File: src/rtl/wasm_call_ctrl_if.sv
//------------------------------------------------------------------------------
// wasm_call_pkg / wasm_call_ctrl_if
//   Shared types for the call/return sequencer, and the bundle of its
//   handshake and bus signals.
//   Types:
//     frame_entry_t : one call-stack frame {return_pc, locals_base,
//                     stack_base, func_idx}
//     trap_t        : trap code returned to execute (TRAP_NONE = no trap)
//   Interface signals (direction as seen by the sequencer, modport slave):
//     req_*    in  : request from decode/execute (valid/ready handshake)
//     ft_rd_*  out : function-table read, ft_* data returns one cycle later
//     cs_*          : call-stack push/pop control and status
//     done_*   out : result to execute (valid/ready handshake)
//   Modport master is the environment view (opposite directions).
// Revision: 1.0 - initial release
//------------------------------------------------------------------------------
`default_nettype none

package wasm_call_pkg;
  localparam int FRAME_SP_W = 16;

  typedef struct packed {
    logic [31:0]           return_pc;
    logic [FRAME_SP_W-1:0] locals_base;
    logic [FRAME_SP_W-1:0] stack_base;
    logic [15:0]           func_idx;
  } frame_entry_t;

  typedef enum logic [2:0] {
    TRAP_NONE                 = 3'd0,
    TRAP_UNREACHABLE          = 3'd1,
    TRAP_UNDEFINED_ELEMENT    = 3'd2,
    TRAP_STACK_UNDERFLOW      = 3'd3,
    TRAP_STACK_OVERFLOW       = 3'd4,
    TRAP_CALL_STACK_EXHAUSTED = 3'd5
  } trap_t;

  localparam logic [1:0] OP_CALL   = 2'd0;
  localparam logic [1:0] OP_RETURN = 2'd1;
  localparam logic [1:0] OP_TAIL   = 2'd2;
endpackage

interface wasm_call_ctrl_if #(
  parameter int SP_W = 16
);
  import wasm_call_pkg::*;

  logic            req_valid;
  logic            req_ready;
  logic [1:0]      req_op;
  logic [15:0]     req_func_idx;
  logic [31:0]     req_return_pc;
  logic [SP_W-1:0] req_locals_base;
  logic [SP_W-1:0] req_sp;
  logic [7:0]      req_result_count;

  logic            ft_rd_en;
  logic [15:0]     ft_rd_addr;
  logic [31:0]     ft_entry_pc;
  logic [7:0]      ft_num_params;
  logic [15:0]     ft_num_locals;

  logic            cs_push_en;
  logic            cs_pop_en;
  frame_entry_t    cs_push_data;
  frame_entry_t    cs_pop_data;
  logic            cs_full;
  logic            cs_empty;

  logic            done_valid;
  logic            done_ready;
  logic [31:0]     done_pc;
  logic [SP_W-1:0] done_locals_base;
  logic [SP_W-1:0] done_sp;
  logic            done_exit;
  trap_t           done_trap;

  modport slave (
    input  req_valid, req_op, req_func_idx, req_return_pc, req_locals_base,
           req_sp, req_result_count,
    output req_ready,
    output ft_rd_en, ft_rd_addr,
    input  ft_entry_pc, ft_num_params, ft_num_locals,
    output cs_push_en, cs_pop_en, cs_push_data,
    input  cs_pop_data, cs_full, cs_empty,
    output done_valid, done_pc, done_locals_base, done_sp, done_exit, done_trap,
    input  done_ready
  );

  modport master (
    output req_valid, req_op, req_func_idx, req_return_pc, req_locals_base,
           req_sp, req_result_count,
    input  req_ready,
    input  ft_rd_en, ft_rd_addr,
    output ft_entry_pc, ft_num_params, ft_num_locals,
    input  cs_push_en, cs_pop_en, cs_push_data,
    output cs_pop_data, cs_full, cs_empty,
    input  done_valid, done_pc, done_locals_base, done_sp, done_exit, done_trap,
    output done_ready
  );
endinterface

`default_nettype wire

File: src/rtl/wasm_call_ctrl.sv
//------------------------------------------------------------------------------
// wasm_call_ctrl
//   Call/return sequencer in front of the call stack. Accepts CALL, RETURN
//   and (optionally) TAIL_CALL requests, reads the callee's function-table
//   entry, pushes/pops call-stack frames and reports new PC / locals base /
//   operand SP, program exit, or a trap.
//   Ports:
//     clk  : clock
//     rst  : synchronous active-high reset
//     bus  : wasm_call_ctrl_if.slave (request, function table, call stack,
//            result handshakes)
//   Parameters:
//     FUNC_COUNT : number of valid function-table entries
//     SP_W       : operand stack pointer / locals base width (must match
//                  the interface and wasm_call_pkg::FRAME_SP_W)
//   Optional feature macro: WASM_CALL_TAIL_EN enables TAIL_CALL (op 2);
//   without it op 2 traps as unreachable.
// Revision: 1.0 - initial release
//------------------------------------------------------------------------------
`default_nettype none

module wasm_call_ctrl
  import wasm_call_pkg::*;
#(
  parameter int FUNC_COUNT = 256,
  parameter int SP_W       = 16
) (
  input  wire logic          clk,
  input  wire logic          rst,
  wasm_call_ctrl_if.slave    bus
);

`ifdef WASM_CALL_TAIL_EN
  localparam bit TAIL_EN = 1'b1;
`else
  localparam bit TAIL_EN = 1'b0;
`endif

  typedef enum logic [2:0] {
    S_IDLE  = 3'd0,
    S_FETCH = 3'd1,
    S_CHECK = 3'd2,
    S_POP   = 3'd3,
    S_DONE  = 3'd4
  } state_t;

  state_t          state_q;
  logic [1:0]      op_q;
  logic [15:0]     func_idx_q;
  logic [31:0]     ret_pc_q;
  logic [SP_W-1:0] locals_base_q;
  logic [SP_W-1:0] sp_q;
  logic [7:0]      result_count_q;

  logic            ft_rd_en_q;
  logic [15:0]     ft_rd_addr_q;
  logic            done_valid_q;
  logic [31:0]     done_pc_q;
  logic [SP_W-1:0] done_lb_q;
  logic [SP_W-1:0] done_sp_q;
  logic            done_exit_q;
  trap_t           done_trap_q;

  // Frame-arithmetic is done one bit wider so the top bit flags
  // borrow (nb) or carry (nsp).
  logic [SP_W:0]   nb_d;
  logic [SP_W:0]   nsp_d;
  trap_t           chk_trap_d;
  logic            is_tail_d;
  logic            push_d;
  logic            pop_d;
  frame_entry_t    push_data_d;
  logic [SP_W-1:0] ret_sp_d;
  logic            w_unused_bits;

  always_comb begin
    nb_d      = {1'b0, sp_q} - (SP_W+1)'(bus.ft_num_params);
    nsp_d     = nb_d + (SP_W+1)'(bus.ft_num_params) + (SP_W+1)'(bus.ft_num_locals);
    is_tail_d = TAIL_EN && (op_q == OP_TAIL);

    if (nb_d[SP_W])
      chk_trap_d = TRAP_STACK_UNDERFLOW;
    else if (nsp_d[SP_W])
      chk_trap_d = TRAP_STACK_OVERFLOW;
    else if (!is_tail_d && bus.cs_full)
      chk_trap_d = TRAP_CALL_STACK_EXHAUSTED;
    else
      chk_trap_d = TRAP_NONE;

    // Enables are combinational so push/pop land in the CHECK/POP cycle
    // itself; gating with rst suppresses them in the reset cycle.
    push_d = !rst && (state_q == S_CHECK) && (chk_trap_d == TRAP_NONE);
    pop_d  = (!rst && (state_q == S_POP) && !bus.cs_empty) ||
             (push_d && is_tail_d && !bus.cs_empty);

    // A tail call replacing the top frame inherits the caller's return
    // context so the eventual RETURN skips straight past the tail caller.
    push_data_d.return_pc   = ret_pc_q;
    push_data_d.locals_base = FRAME_SP_W'(locals_base_q);
    if (is_tail_d && !bus.cs_empty) begin
      push_data_d.return_pc   = bus.cs_pop_data.return_pc;
      push_data_d.locals_base = bus.cs_pop_data.locals_base;
    end
    push_data_d.stack_base = FRAME_SP_W'(nb_d[SP_W-1:0]);
    push_data_d.func_idx   = func_idx_q;

    ret_sp_d = SP_W'(bus.cs_pop_data.stack_base) + SP_W'(result_count_q);
  end

  assign w_unused_bits = ^bus.cs_pop_data.func_idx;

  assign bus.req_ready        = (state_q == S_IDLE);
  assign bus.ft_rd_en         = ft_rd_en_q;
  assign bus.ft_rd_addr       = ft_rd_addr_q;
  assign bus.cs_push_en       = push_d;
  assign bus.cs_pop_en        = pop_d;
  assign bus.cs_push_data     = push_d ? push_data_d : '0;
  assign bus.done_valid       = done_valid_q;
  assign bus.done_pc          = done_pc_q;
  assign bus.done_locals_base = done_lb_q;
  assign bus.done_sp          = done_sp_q;
  assign bus.done_exit        = done_exit_q;
  assign bus.done_trap        = done_trap_q;

  always_ff @(posedge clk) begin
    if (rst) begin
      state_q        <= S_IDLE;
      op_q           <= '0;
      func_idx_q     <= '0;
      ret_pc_q       <= '0;
      locals_base_q  <= '0;
      sp_q           <= '0;
      result_count_q <= '0;
      ft_rd_en_q     <= 1'b0;
      ft_rd_addr_q   <= '0;
      done_valid_q   <= 1'b0;
      done_pc_q      <= '0;
      done_lb_q      <= '0;
      done_sp_q      <= '0;
      done_exit_q    <= 1'b0;
      done_trap_q    <= TRAP_NONE;
    end else begin
      case (state_q)
        S_IDLE: begin
          if (bus.req_valid) begin
            op_q           <= bus.req_op;
            func_idx_q     <= bus.req_func_idx;
            ret_pc_q       <= bus.req_return_pc;
            locals_base_q  <= bus.req_locals_base;
            sp_q           <= bus.req_sp;
            result_count_q <= bus.req_result_count;
            done_pc_q      <= '0;
            done_lb_q      <= '0;
            done_sp_q      <= '0;
            done_exit_q    <= 1'b0;
            done_trap_q    <= TRAP_NONE;
            if (bus.req_op == OP_CALL || (TAIL_EN && bus.req_op == OP_TAIL)) begin
              if (32'(bus.req_func_idx) >= 32'(FUNC_COUNT)) begin
                done_trap_q  <= TRAP_UNDEFINED_ELEMENT;
                done_valid_q <= 1'b1;
                state_q      <= S_DONE;
              end else begin
                ft_rd_en_q   <= 1'b1;
                ft_rd_addr_q <= bus.req_func_idx;
                state_q      <= S_FETCH;
              end
            end else if (bus.req_op == OP_RETURN) begin
              state_q <= S_POP;
            end else begin
              done_trap_q  <= TRAP_UNREACHABLE;
              done_valid_q <= 1'b1;
              state_q      <= S_DONE;
            end
          end
        end

        S_FETCH: begin
          ft_rd_en_q <= 1'b0;
          state_q    <= S_CHECK;
        end

        S_CHECK: begin
          done_trap_q <= chk_trap_d;
          if (chk_trap_d == TRAP_NONE) begin
            done_pc_q <= bus.ft_entry_pc;
            done_lb_q <= nb_d[SP_W-1:0];
            done_sp_q <= nsp_d[SP_W-1:0];
          end
          done_valid_q <= 1'b1;
          state_q      <= S_DONE;
        end

        S_POP: begin
          if (bus.cs_empty) begin
            done_exit_q <= 1'b1;
          end else begin
            done_pc_q <= bus.cs_pop_data.return_pc;
            done_lb_q <= SP_W'(bus.cs_pop_data.locals_base);
            done_sp_q <= ret_sp_d;
          end
          done_valid_q <= 1'b1;
          state_q      <= S_DONE;
        end

        S_DONE: begin
          if (bus.done_ready) begin
            done_valid_q <= 1'b0;
            state_q      <= S_IDLE;
          end
        end

        default: state_q <= S_IDLE;
      endcase
    end
  end

endmodule

`default_nettype wire

File: src/flat_wrapper.sv
// flat-port wrapper written by rule: the top's interface ports become plain ports
module wasm_call_ctrl_flat import wasm_call_pkg::*;
#(
  parameter int FUNC_COUNT = 256,
  parameter int SP_W       = 16
)
  (clk, rst, bus_req_valid, bus_req_op, bus_req_func_idx, bus_req_return_pc, bus_req_locals_base, bus_req_sp, bus_req_result_count, bus_req_ready, bus_ft_rd_en, bus_ft_rd_addr, bus_ft_entry_pc, bus_ft_num_params, bus_ft_num_locals, bus_cs_push_en, bus_cs_pop_en, bus_cs_push_data, bus_cs_pop_data, bus_cs_full, bus_cs_empty, bus_done_valid, bus_done_pc, bus_done_locals_base, bus_done_sp, bus_done_exit, bus_done_trap, bus_done_ready);
  wasm_call_ctrl_if #(.SP_W(SP_W)) bus_i ();
  input  wire logic clk;
  input  wire logic rst;
  input wire logic [$bits(bus_i.req_valid)-1:0] bus_req_valid;
  input wire logic [$bits(bus_i.req_op)-1:0] bus_req_op;
  input wire logic [$bits(bus_i.req_func_idx)-1:0] bus_req_func_idx;
  input wire logic [$bits(bus_i.req_return_pc)-1:0] bus_req_return_pc;
  input wire logic [$bits(bus_i.req_locals_base)-1:0] bus_req_locals_base;
  input wire logic [$bits(bus_i.req_sp)-1:0] bus_req_sp;
  input wire logic [$bits(bus_i.req_result_count)-1:0] bus_req_result_count;
  output wire logic [$bits(bus_i.req_ready)-1:0] bus_req_ready;
  output wire logic [$bits(bus_i.ft_rd_en)-1:0] bus_ft_rd_en;
  output wire logic [$bits(bus_i.ft_rd_addr)-1:0] bus_ft_rd_addr;
  input wire logic [$bits(bus_i.ft_entry_pc)-1:0] bus_ft_entry_pc;
  input wire logic [$bits(bus_i.ft_num_params)-1:0] bus_ft_num_params;
  input wire logic [$bits(bus_i.ft_num_locals)-1:0] bus_ft_num_locals;
  output wire logic [$bits(bus_i.cs_push_en)-1:0] bus_cs_push_en;
  output wire logic [$bits(bus_i.cs_pop_en)-1:0] bus_cs_pop_en;
  output wire logic [$bits(bus_i.cs_push_data)-1:0] bus_cs_push_data;
  input wire logic [$bits(bus_i.cs_pop_data)-1:0] bus_cs_pop_data;
  input wire logic [$bits(bus_i.cs_full)-1:0] bus_cs_full;
  input wire logic [$bits(bus_i.cs_empty)-1:0] bus_cs_empty;
  output wire logic [$bits(bus_i.done_valid)-1:0] bus_done_valid;
  output wire logic [$bits(bus_i.done_pc)-1:0] bus_done_pc;
  output wire logic [$bits(bus_i.done_locals_base)-1:0] bus_done_locals_base;
  output wire logic [$bits(bus_i.done_sp)-1:0] bus_done_sp;
  output wire logic [$bits(bus_i.done_exit)-1:0] bus_done_exit;
  output wire logic [$bits(bus_i.done_trap)-1:0] bus_done_trap;
  input wire logic [$bits(bus_i.done_ready)-1:0] bus_done_ready;
  assign bus_i.req_valid = bus_req_valid;
  assign bus_i.req_op = bus_req_op;
  assign bus_i.req_func_idx = bus_req_func_idx;
  assign bus_i.req_return_pc = bus_req_return_pc;
  assign bus_i.req_locals_base = bus_req_locals_base;
  assign bus_i.req_sp = bus_req_sp;
  assign bus_i.req_result_count = bus_req_result_count;
  assign bus_req_ready = bus_i.req_ready;
  assign bus_ft_rd_en = bus_i.ft_rd_en;
  assign bus_ft_rd_addr = bus_i.ft_rd_addr;
  assign bus_i.ft_entry_pc = bus_ft_entry_pc;
  assign bus_i.ft_num_params = bus_ft_num_params;
  assign bus_i.ft_num_locals = bus_ft_num_locals;
  assign bus_cs_push_en = bus_i.cs_push_en;
  assign bus_cs_pop_en = bus_i.cs_pop_en;
  assign bus_cs_push_data = bus_i.cs_push_data;
  assign bus_i.cs_pop_data = bus_cs_pop_data;
  assign bus_i.cs_full = bus_cs_full;
  assign bus_i.cs_empty = bus_cs_empty;
  assign bus_done_valid = bus_i.done_valid;
  assign bus_done_pc = bus_i.done_pc;
  assign bus_done_locals_base = bus_i.done_locals_base;
  assign bus_done_sp = bus_i.done_sp;
  assign bus_done_exit = bus_i.done_exit;
  assign bus_done_trap = bus_i.done_trap;
  assign bus_i.done_ready = bus_done_ready;
  wasm_call_ctrl #(.FUNC_COUNT(FUNC_COUNT), .SP_W(SP_W)) u_core (.clk(clk), .rst(rst), .bus(bus_i));
endmodule
File: config.mk
export PLATFORM = asap7
export DESIGN_NAME = wasm_call_ctrl_flat
export DESIGN_NICKNAME = d
export VERILOG_FILES = /design/src/rtl/wasm_call_ctrl_if.sv /design/src/rtl/wasm_call_ctrl.sv /design/src/flat_wrapper.sv
export SDC_FILE = /design/constraint.sdc
export NUM_CORES = 1
export LEC_CHECK = 0
export ABC_AREA = 1
export ABC_CLOCK_PERIOD_IN_PS = 1170
export BUFFER_PORTS_ARGS = -buffer_cell BUFx4_ASAP7_75t_R
export CAP_MARGIN = 10
export CORE_ASPECT_RATIO = 1.1
export CORE_UTILIZATION = 54
export CORNER = TC
export CTS_BUF_LIST = BUFx2_ASAP7_75t_R
export DETAILED_ROUTE_END_ITERATION = 10
export GPL_TIMING_DRIVEN = 0
export PLACE_DENSITY = 0.82
export SLEW_MARGIN = 20
export SYNTH_ARGS = -nofsm -noshare
export SYNTH_HDL_FRONTEND = slang
export SYNTH_SLANG_ARGS = --single-unit
File: constraint.sdc
# times in ps, capacitances in fF
create_clock -name clk -period 1170 [get_ports clk]
set_input_delay 234 -clock clk [delete_from_list [all_inputs] [get_ports clk]]
set_output_delay 234 -clock clk [all_outputs]
set_load 1 [all_outputs]
Word level (Yosys, flattened, before mapping) --
Cells that the tools add are included. W data, S select, Z words.
Storage, ports and cells: register bits 177, input bits 232, output and inout port bits 169, word-level logic and storage cells 96
Operators by class: $add $sub $neg 4, eq/ne operators 14, bitwise operators 1, mux-type cells 39, magnitude comparators 1, reduce and logical (&&, ||, !) cells 23
Operator list (number):
- $mux W32 | 3
- $pmux W16 S3 | 2
- $pmux W32 S3 | 1
- $mux W16 | 5
- $mux W80 | 1
- $mux W3 | 10
- $add A17 B16 Y17 | 1
- $add A17 B8 Y17 | 1
- $sub A16 B8 Y17 | 1
- $add A16 B8 Y16 | 1
- $ge A16 B9 Y1 const B | 1
- $ne A2 B2 Y1 const B | 6
- $pmux W3 S4 | 1
- $reduce_and A4 Y1 | 3
- $mux W1 | 11
- $eq A3 B2 Y1 const B | 2
- $logic_not A3 Y1 | 2
- $pmux W3 S2 | 1
- $reduce_and A2 Y1 | 3
- $reduce_bool A2 Y1 | 3
- $reduce_bool A3 Y1 | 2
- $reduce_and A5 Y1 | 1
- $logic_and A1 B1 Y1 | 4
- $pmux W1 S2 | 2
- 13 further kinds | 14

Depth between registers and ports, before layout --
Gate-level depths: netlist of run 1.
depth in word-level cells 8, gate-level depth with buffers 26, gate-level depth less buffers 25

Worst setup path after synthesis of run 1 --
Ideal clock, no wire load.
path type input to output, from in bus_ft_num_params[0], to out bus_cs_push_data[49], stages on the path 24, data arrival time 844.1 ps, required time 936.0 ps, setup slack 91.9 ps, cell sequence NAND2x1 > INVx1 > FAx1 > FAx1 > INVx1 > NAND2x1 > FAx1 > FAx1 > INVx1 > OA21x2 > OAI21x1 > OR2x2 > AOI22x1 > OAI21x1 > AOI21x1 > NAND2x1 > AOI21x1 > AOI211x1 > OAI21x1 > NOR2x2 > INVx2 > BUFx12f > BUFx12f > NOR2x2
Between the ends: word-level cells in the longest chain between the ends 8
Ends and longest elaborated chain:
- from (decl) | line flat_wrapper.sv:22 | input wire logic [$bits(bus_i.ft_num_params)-1:0] bus_ft_num_params;
- $sub A16 B8 Y17 | line wasm_call_ctrl.sv:77 | nb_d = {1'b0, sp_q} - (SP_W+1)'(bus.ft_num_params);
- $add A17 B8 Y17 | line wasm_call_ctrl.sv:78 | nsp_d = nb_d + (SP_W+1)'(bus.ft_num_params) + (SP_W+1)'(bus.ft_num_locals);
- $add A17 B16 Y17 | line wasm_call_ctrl.sv:78
- $mux W3 | line wasm_call_ctrl.sv:83 | else if (nsp_d[SP_W])
- $mux W3 * | line wasm_call_ctrl.sv:81 | if (nb_d[SP_W])
- $logic_not A3 Y1 * | line wasm_call_ctrl.sv:92 | push_d = !rst && (state_q == S_CHECK) && (chk_trap_d == TRAP_NONE);
- $logic_and A1 B1 Y1 * | line wasm_call_ctrl.sv:92
- $mux W80 * | line wasm_call_ctrl.sv:117 | assign bus.cs_push_data = push_d ? push_data_d : '0;
- to (decl) | line flat_wrapper.sv:26 | output wire logic [$bits(bus_i.cs_push_data)-1:0] bus_cs_push_data;
Mark *: on every way between the ends. The rest lies on a longest branch, timed or not.

Final worst setup path of run 1 --
from in bus_ft_num_params[0], to out bus_cs_push_data[64]
Same word-level chain as after synthesis.

==> results.md, run 1 <==
- Status: complete, no violations
- CP Launch Type: input pin
- Crit end category: primary output
- R2r startpoint: u_core.sp_q[0]
- Leakage: 225 nW
- Clock-pin slew on the worst setup and hold paths: 56 ps
- Reg-to-reg slack, setup: 400 ps
- Die Area: 418 µm²
- Hold Crit Class: reg -> reg
- CTS Hold Bufs: 0
- DRC violation count after routing: 0
- Buf+Inv Stages, Crit Path: 9
- Layout area overhead: 26.8%
- Syn. warnings: 1
- Routed vias/inst: 7.02
- Total grt overflow: 0
- CTS H-tree depth: 4
- Worst setup path class: in -> out
- Final Wtd Congestion: 0.601
- Fin. max-slew vios: 0
- Routed WL: 4590 µm
- Fillers: 1695
- Max stage delay on crit path: 63 ps
- Clk_skew: 10.3 ps
- CP top delay family: buffers and inverters
- Fin util: 69.3%
- Clk buf depth: 2
- CTS tree: done
- Hold Vio Cnt, Final: 0
- Fmax: 0.871 GHz
- Register area: 51.6 µm²
- Total track usage: 13.3%
- TritonCTS Sinks: 177
- Synth area leaders: DFFHQNx1, NAND3x2, AOI21x1, OAI21x1, NAND2x1
- Rows: 71
- PortBufs: 384
- Async set-reset flop share out of synthesis: 0%
- Top_reg_cell synth: DFFHQNx1
- Worst Reg-to-Reg Cells: 28
- Die height: 21.4 µm
- CP required: 936 ps
- Pwr dens: 2650 nW/µm²
- Commonest cells after routing, fill and taps aside: BUFx4, INVx1, DFFHQNx1
- Crit path arrival time: 914 ps
- Via count: 13700
- Seq/Total Area, Yosys: 28.1%
- Post-synthesis register bit count: 177
- Final setup fails: 0
- Multi-input combinational cell area: 113 µm²
- Worst path slowest cell: FAx1
- Largest net degree at the start of global routing: 20
- Die X: 19.6 µm
- First-pass GRT wire length: 7030 µm
- Most frequent CP cell: FAx1
- M4 WL: 602 µm
- DP HPWL: 3860 µm
- Ports: 401
- Mapped Nets: 1627
- Period utilization: 98.1%
- Worst skew pair latency: 94 ps
- Mapped cell area: 184 µm²
- Slew HR: 64.3%
- Crit path max fanout: 10
- M3 WL: 2200 µm
- Cts bufs inserted: 17
- Ant. Diodes: 0
- Starting DRT DRC Count: 208
- Initial Util: 54.7%
- Root buffer cell: BUFx2
- RSZ-0062 raised after global routing: true
- Antenna violation net count after detailed routing: 0
- Worst slew pin tran: 114 ps
- Peak supply drop: 1.05 mV
- Synth unique cells: 41
- CP Depth: 27
- Share of layout cells above drive strength 1: 45.8%
- Vias in the first global route: 13100
- Top cell type's share of synthesized area: 28.1%
- Crit Reg-Reg Endpoint: u_core.bus.done_locals_base[11]
- Worst Setup SP: bus_ft_num_params[0]
- Max-Cap Viols: 0
- Initial DRT Pass Iterations: 5
- Wire per inst: 2.35 µm
- Syn Inst Count: 1379
- Core ar.: 336 µm²
- Crit path to: bus_cs_push_data[64]
- Post-synth top area cell: DFFHQNx1
- NumNets Final: 2044
- Most common cell after layout, fill and taps aside: BUFx4
- Mean Syn Cell Area: 0.133 µm²
- Wl on M2: 1580 µm
- TNS Setup: 0 ps
- Final min period: 1148 ps
metal layers:
layer | vias to the layer above | global-route usage [%] | part of all wire [%]
M6 | 8 | 0 | 0
M3 | 841 | 26.8 | 48
M5 | 10 | 4.08 | 4.6
M2 | 7325 | 27.6 | 34
M7 | - | 0 | 0
M4 | 199 | 6.80 | 13
M1 | 5321 | - | -
sequential cells by signal, indices dropped and copies added, names as in the netlist, 8 cells and up:
name and count:
u_core.bus.ft_rd_addr 16, u_core.result_count_q 8, u_core.locals_base_q 16, u_core.bus.done_locals_base 16, u_core.func_idx_q 16, u_core.sp_q 16
u_core.bus.done_sp 16, u_core.ret_pc_q 32, u_core.bus.done_pc 32
metrics by stage:
| step | total power (W) | hold slack, ps | instances | cell area [µm²] | setup WS (ps) |
|---|---|---|---|---|---|
| floorplan | 0.000459 | 53.4 | 1379 | 184 | 91.9 |
| global placement | 0.000508 | 54.6 | 1905 | 227 | -65.0 |
| detailed placement | 0.000511 | 55.0 | 1905 | 227 | -72.2 |
| CTS | 0.000613 | 53.6 | 1942 | 232 | 2.22 |
| global route | 0.000638 | 55.9 | 1951 | 233 | -6.04 |
| finish | 0.000618 | 53.1 | 1951 | 233 | 22.2 |
synthesized netlist by cell type (16+ instances only):
cell type	number
INVx1	193
AO22x1	43
NAND3x2	63
FAx1	16
AND2x2	25
AND3x1	28
OA211x2	66
OA21x2	59
NAND2x1	119
XOR2x2	23
OAI21x1	118
NOR2x2	39
BUFx2	67
NOR2x1	86
AO21x1	27
DFFHQNx1	177
AOI21x1	119
area by class of cell:
| cell class | count | area share [%] |
|---|---|---|
| repair buffers | 399 | 17.5 |
| flip-flops and latches | 177 | 22.1 |
| plain buffers | 93 | 4.28 |
| clock inverters | 15 | 1.32 |
| inverters | 202 | 3.86 |
| well taps | 142 | 1.78 |
| clock buffers | 17 | 0.532 |
| multi-input cells | 906 | 48.6 |
logic make-up (layout without fill, tap and decap cells):
| family | after synthesis | after routing | share of synthesized area [%] |
|---|---|---|---|
| AND/OR/NAND/NOR | 401 | 401 | 28.4 |
| flip-flops | 177 | 177 | 28.1 |
| adder cells (fa/ha/maj) | 17 | 17 | 1.85 |
| XOR/XNOR | 33 | 33 | 2.91 |
| AO/OA/AOI/OAI | 455 | 455 | 28.5 |
| buffers and inverters | 296 | 726 | 10.3 |
where the power goes:
| part | leakage [nW] | switching [W] | internal, W |
|---|---|---|---|
| registers | 39.4 | 0.0000139 | 0.000200 |
| clock network | 3.73 | 0.0000805 | 0.0000264 |
| logic | 182 | 0.000173 | 0.000124 |
how the worst min path moves through the flow:
stage / startpoint / to / slack [ps] / cells past startpoint
after detailed placement: u_core.func_idx_q[9] / u_core.func_idx_q[9] / 55 / 1
after CTS: u_core.func_idx_q[10] / u_core.func_idx_q[10] / 54 / 1
after global routing: u_core.func_idx_q[8] / u_core.func_idx_q[8] / 56 / 1
after global placement: u_core.func_idx_q[14] / u_core.func_idx_q[14] / 55 / 1
after floorplan: u_core.func_idx_q[10] / u_core.func_idx_q[10] / 53 / 1
final: u_core.func_idx_q[13] / u_core.func_idx_q[13] / 53 / 1
repair_timing:
action / CTS / global route
endpoints found under the hold margin: 0 / 0
resized for setup: 0 / 21
pin swaps: 3 / 12
endpoints found under the setup margin: 78 / 77
setup buffers: 5 / 10
No activity file was read; power rests on OpenSTA's default activity.
==> run 2: changes to the inputs <==
--- a/config.mk
+++ b/config.mk
@@ -9,7 +9,6 @@
 export ABC_CLOCK_PERIOD_IN_PS = 1170
 export BUFFER_PORTS_ARGS = -buffer_cell BUFx4_ASAP7_75t_R
 export CAP_MARGIN = 10
-export CORE_ASPECT_RATIO = 1.1
 export CORE_UTILIZATION = 54
 export CORNER = TC
 export CTS_BUF_LIST = BUFx2_ASAP7_75t_R
==> run 2 against run 1 <==
  * Critical path depth unchanged
  * Critical path type unchanged
  * Register-to-register slack better by 20 ps
  * Setup slack improved by 5.8 ps
  * Design area fell by 0.37%
  * Clock power down 7%
  * Sequential power barely moved
  * Die area hardly changed
  * Final cell count down 0.46%
  * Critical endpoint is now bus_cs_push_data[67]
  * Flip-flop and latch count did not move
  * Worst hold slack better by 0.43 ps
==> results.md, run 2 (same netlist as run 1, synthesis figures left out) <==
- Final setup fails: 0
- Worst Reg-to-Reg Cells: 27
- Cts bufs inserted: 17
- Leakage: 224 nW
- Clock-pin slew on the worst setup and hold paths: 56 ps
- Fmax: 0.876 GHz
- Routed WL: 4530 µm
- Crit Reg-Reg Endpoint: u_core.bus.done_locals_base[13]
- Routed vias/inst: 7.01
- Pwr dens: 2620 nW/µm²
- Vias in the first global route: 13200
- DP HPWL: 3840 µm
- CP Launch Type: input pin
- Largest net degree at the start of global routing: 19
- Most frequent CP cell: FAx1
- Clk buf depth: 2
- First-pass GRT wire length: 6930 µm
- Hold Vio Cnt, Final: 0
- Worst Setup SP: bus_ft_num_params[0]
- Crit path arrival time: 908 ps
- Rows: 68
- Total track usage: 13.2%
- Die X: 20.5 µm
- Starting DRT DRC Count: 236
- Die height: 20.5 µm
- Wire per inst: 2.33 µm
- NumNets Final: 2041
- Reg-to-reg slack, setup: 420 ps
- Worst slew pin tran: 116 ps
- Antenna violation net count after detailed routing: 0
- Crit end category: primary output
- Fin. max-slew vios: 0
- Die Area: 418 µm²
- CTS tree: done
- Clk_skew: 12.2 ps
- RSZ-0062 raised after global routing: true
- Fillers: 1781
- Worst skew pair latency: 96 ps
- Buf+Inv Stages, Crit Path: 9
- Most common cell after layout, fill and taps aside: BUFx4
- Share of layout cells above drive strength 1: 45.7%
- Ant. Diodes: 0
- Initial Util: 54.4%
- CP top delay family: buffers and inverters
- Layout area overhead: 26.3%
- Area after DPL: 227 µm²
- Via count: 13600
- Worst setup path class: in -> out
- Core ar.: 338 µm²
- R2r startpoint: u_core.sp_q[0]
- DP Cell Count: 1899
- Hold EP: u_core.func_idx_q[14]
- Root buffer cell: BUFx2
- Hold path depth: 1
- Cell area after layout: 232 µm²
- Commonest cells after routing, fill and taps aside: BUFx4, INVx1, DFFHQNx1
- Final min period: 1142 ps
- DRC violation count after routing: 0
- Status: complete, no violations
- Period utilization: 97.6%
- TritonCTS Sinks: 177
- PortBufs: 384
- Hold Path Origin: u_core.func_idx_q[14]
- Hold Crit Class: reg -> reg
- Initial DRT Pass Iterations: 5
- Ports: 401
- Crit path max fanout: 10
- Peak supply drop: 1.03 mV
- Final non-filler cell total: 1942
- Worst path slowest cell: FAx1
- Worst hold slack: 53.6 ps
- CTS H-tree depth: 4
- CP required: 936 ps
- Fin util: 68.7%
- Max-Cap Viols: 0
- Total grt overflow: 0
- Final Wtd Congestion: 0.601
- Max stage delay on crit path: 65 ps
- Slew HR: 63.8%
-- run 2: per-stage QoR --
stage	setup TNS, ps	total power [W]	worst slack [ps]
4_1_cts	0	0.000606	1.31
3_3_place_gp	-4163	0.000508	-67.6
2_1_floorplan	0	0.000459	91.9
5_1_grt	-105	0.000628	-6.63
6_report	0	0.000608	28.0
3_5_place_dp	-4728	0.000511	-74.5
-- run 2: what timing repair did --
item	CTS	global route
setup buffers	4	7
setup endpoints to repair	77	76
gates resized for setup	1	4
hold buffers	0	0
gates cloned	0	0
pin swaps	3	11
-- run 2: cell type report --
class	count	area (µm²)	area share [%]
repair buffers	395	40.2	17.3
clock inverters	15	2.89	1.24
flip-flops and latches	177	51.6	22.2
clock buffers	17	1.24	0.534
inverters	202	9.01	3.88
well taps	136	3.97	1.71
multi-input cells	906	113	48.8
plain buffers	94	10.0	4.32
-- run 2: how the worst max path moves through the flow --
stage,end,slack (ps),cells past startpoint
detailed placement,bus_cs_push_data[67],-75,26
floorplan,bus_cs_push_data[49],92,24
global placement,bus_cs_push_data[67],-68,26
CTS,bus_cs_push_data[67],1,27
global route,bus_cs_push_data[67],-7,27
finish,bus_cs_push_data[67],28,27
-- run 2: where the power goes --
part | total [W] | switching, W | internal (W)
Combinational | 0.000293 | 0.000171 | 0.000121
Clock | 0.000100 | 0.0000758 | 0.0000245
Sequential | 0.000214 | 0.0000140 | 0.000200
-- run 2: metal layers --
layer  GRT usage, %  wire [µm]
M6                0          0
M4             7.30        642
M3             26.1       2130
M5             3.78        212
M2             27.8       1550
M7                0          0
-- run 2: worst reg2reg max path: cells and delay by family (launching register included) --
| kind | cells | stage delay, ps |
|---|---|---|
| flops | 1 | 76 |
| simple gates | 6 | 119 |
| buf+inv | 7 | 168 |
| fa+ha+maj | 4 | 174 |
| compound gates | 10 | 192 |
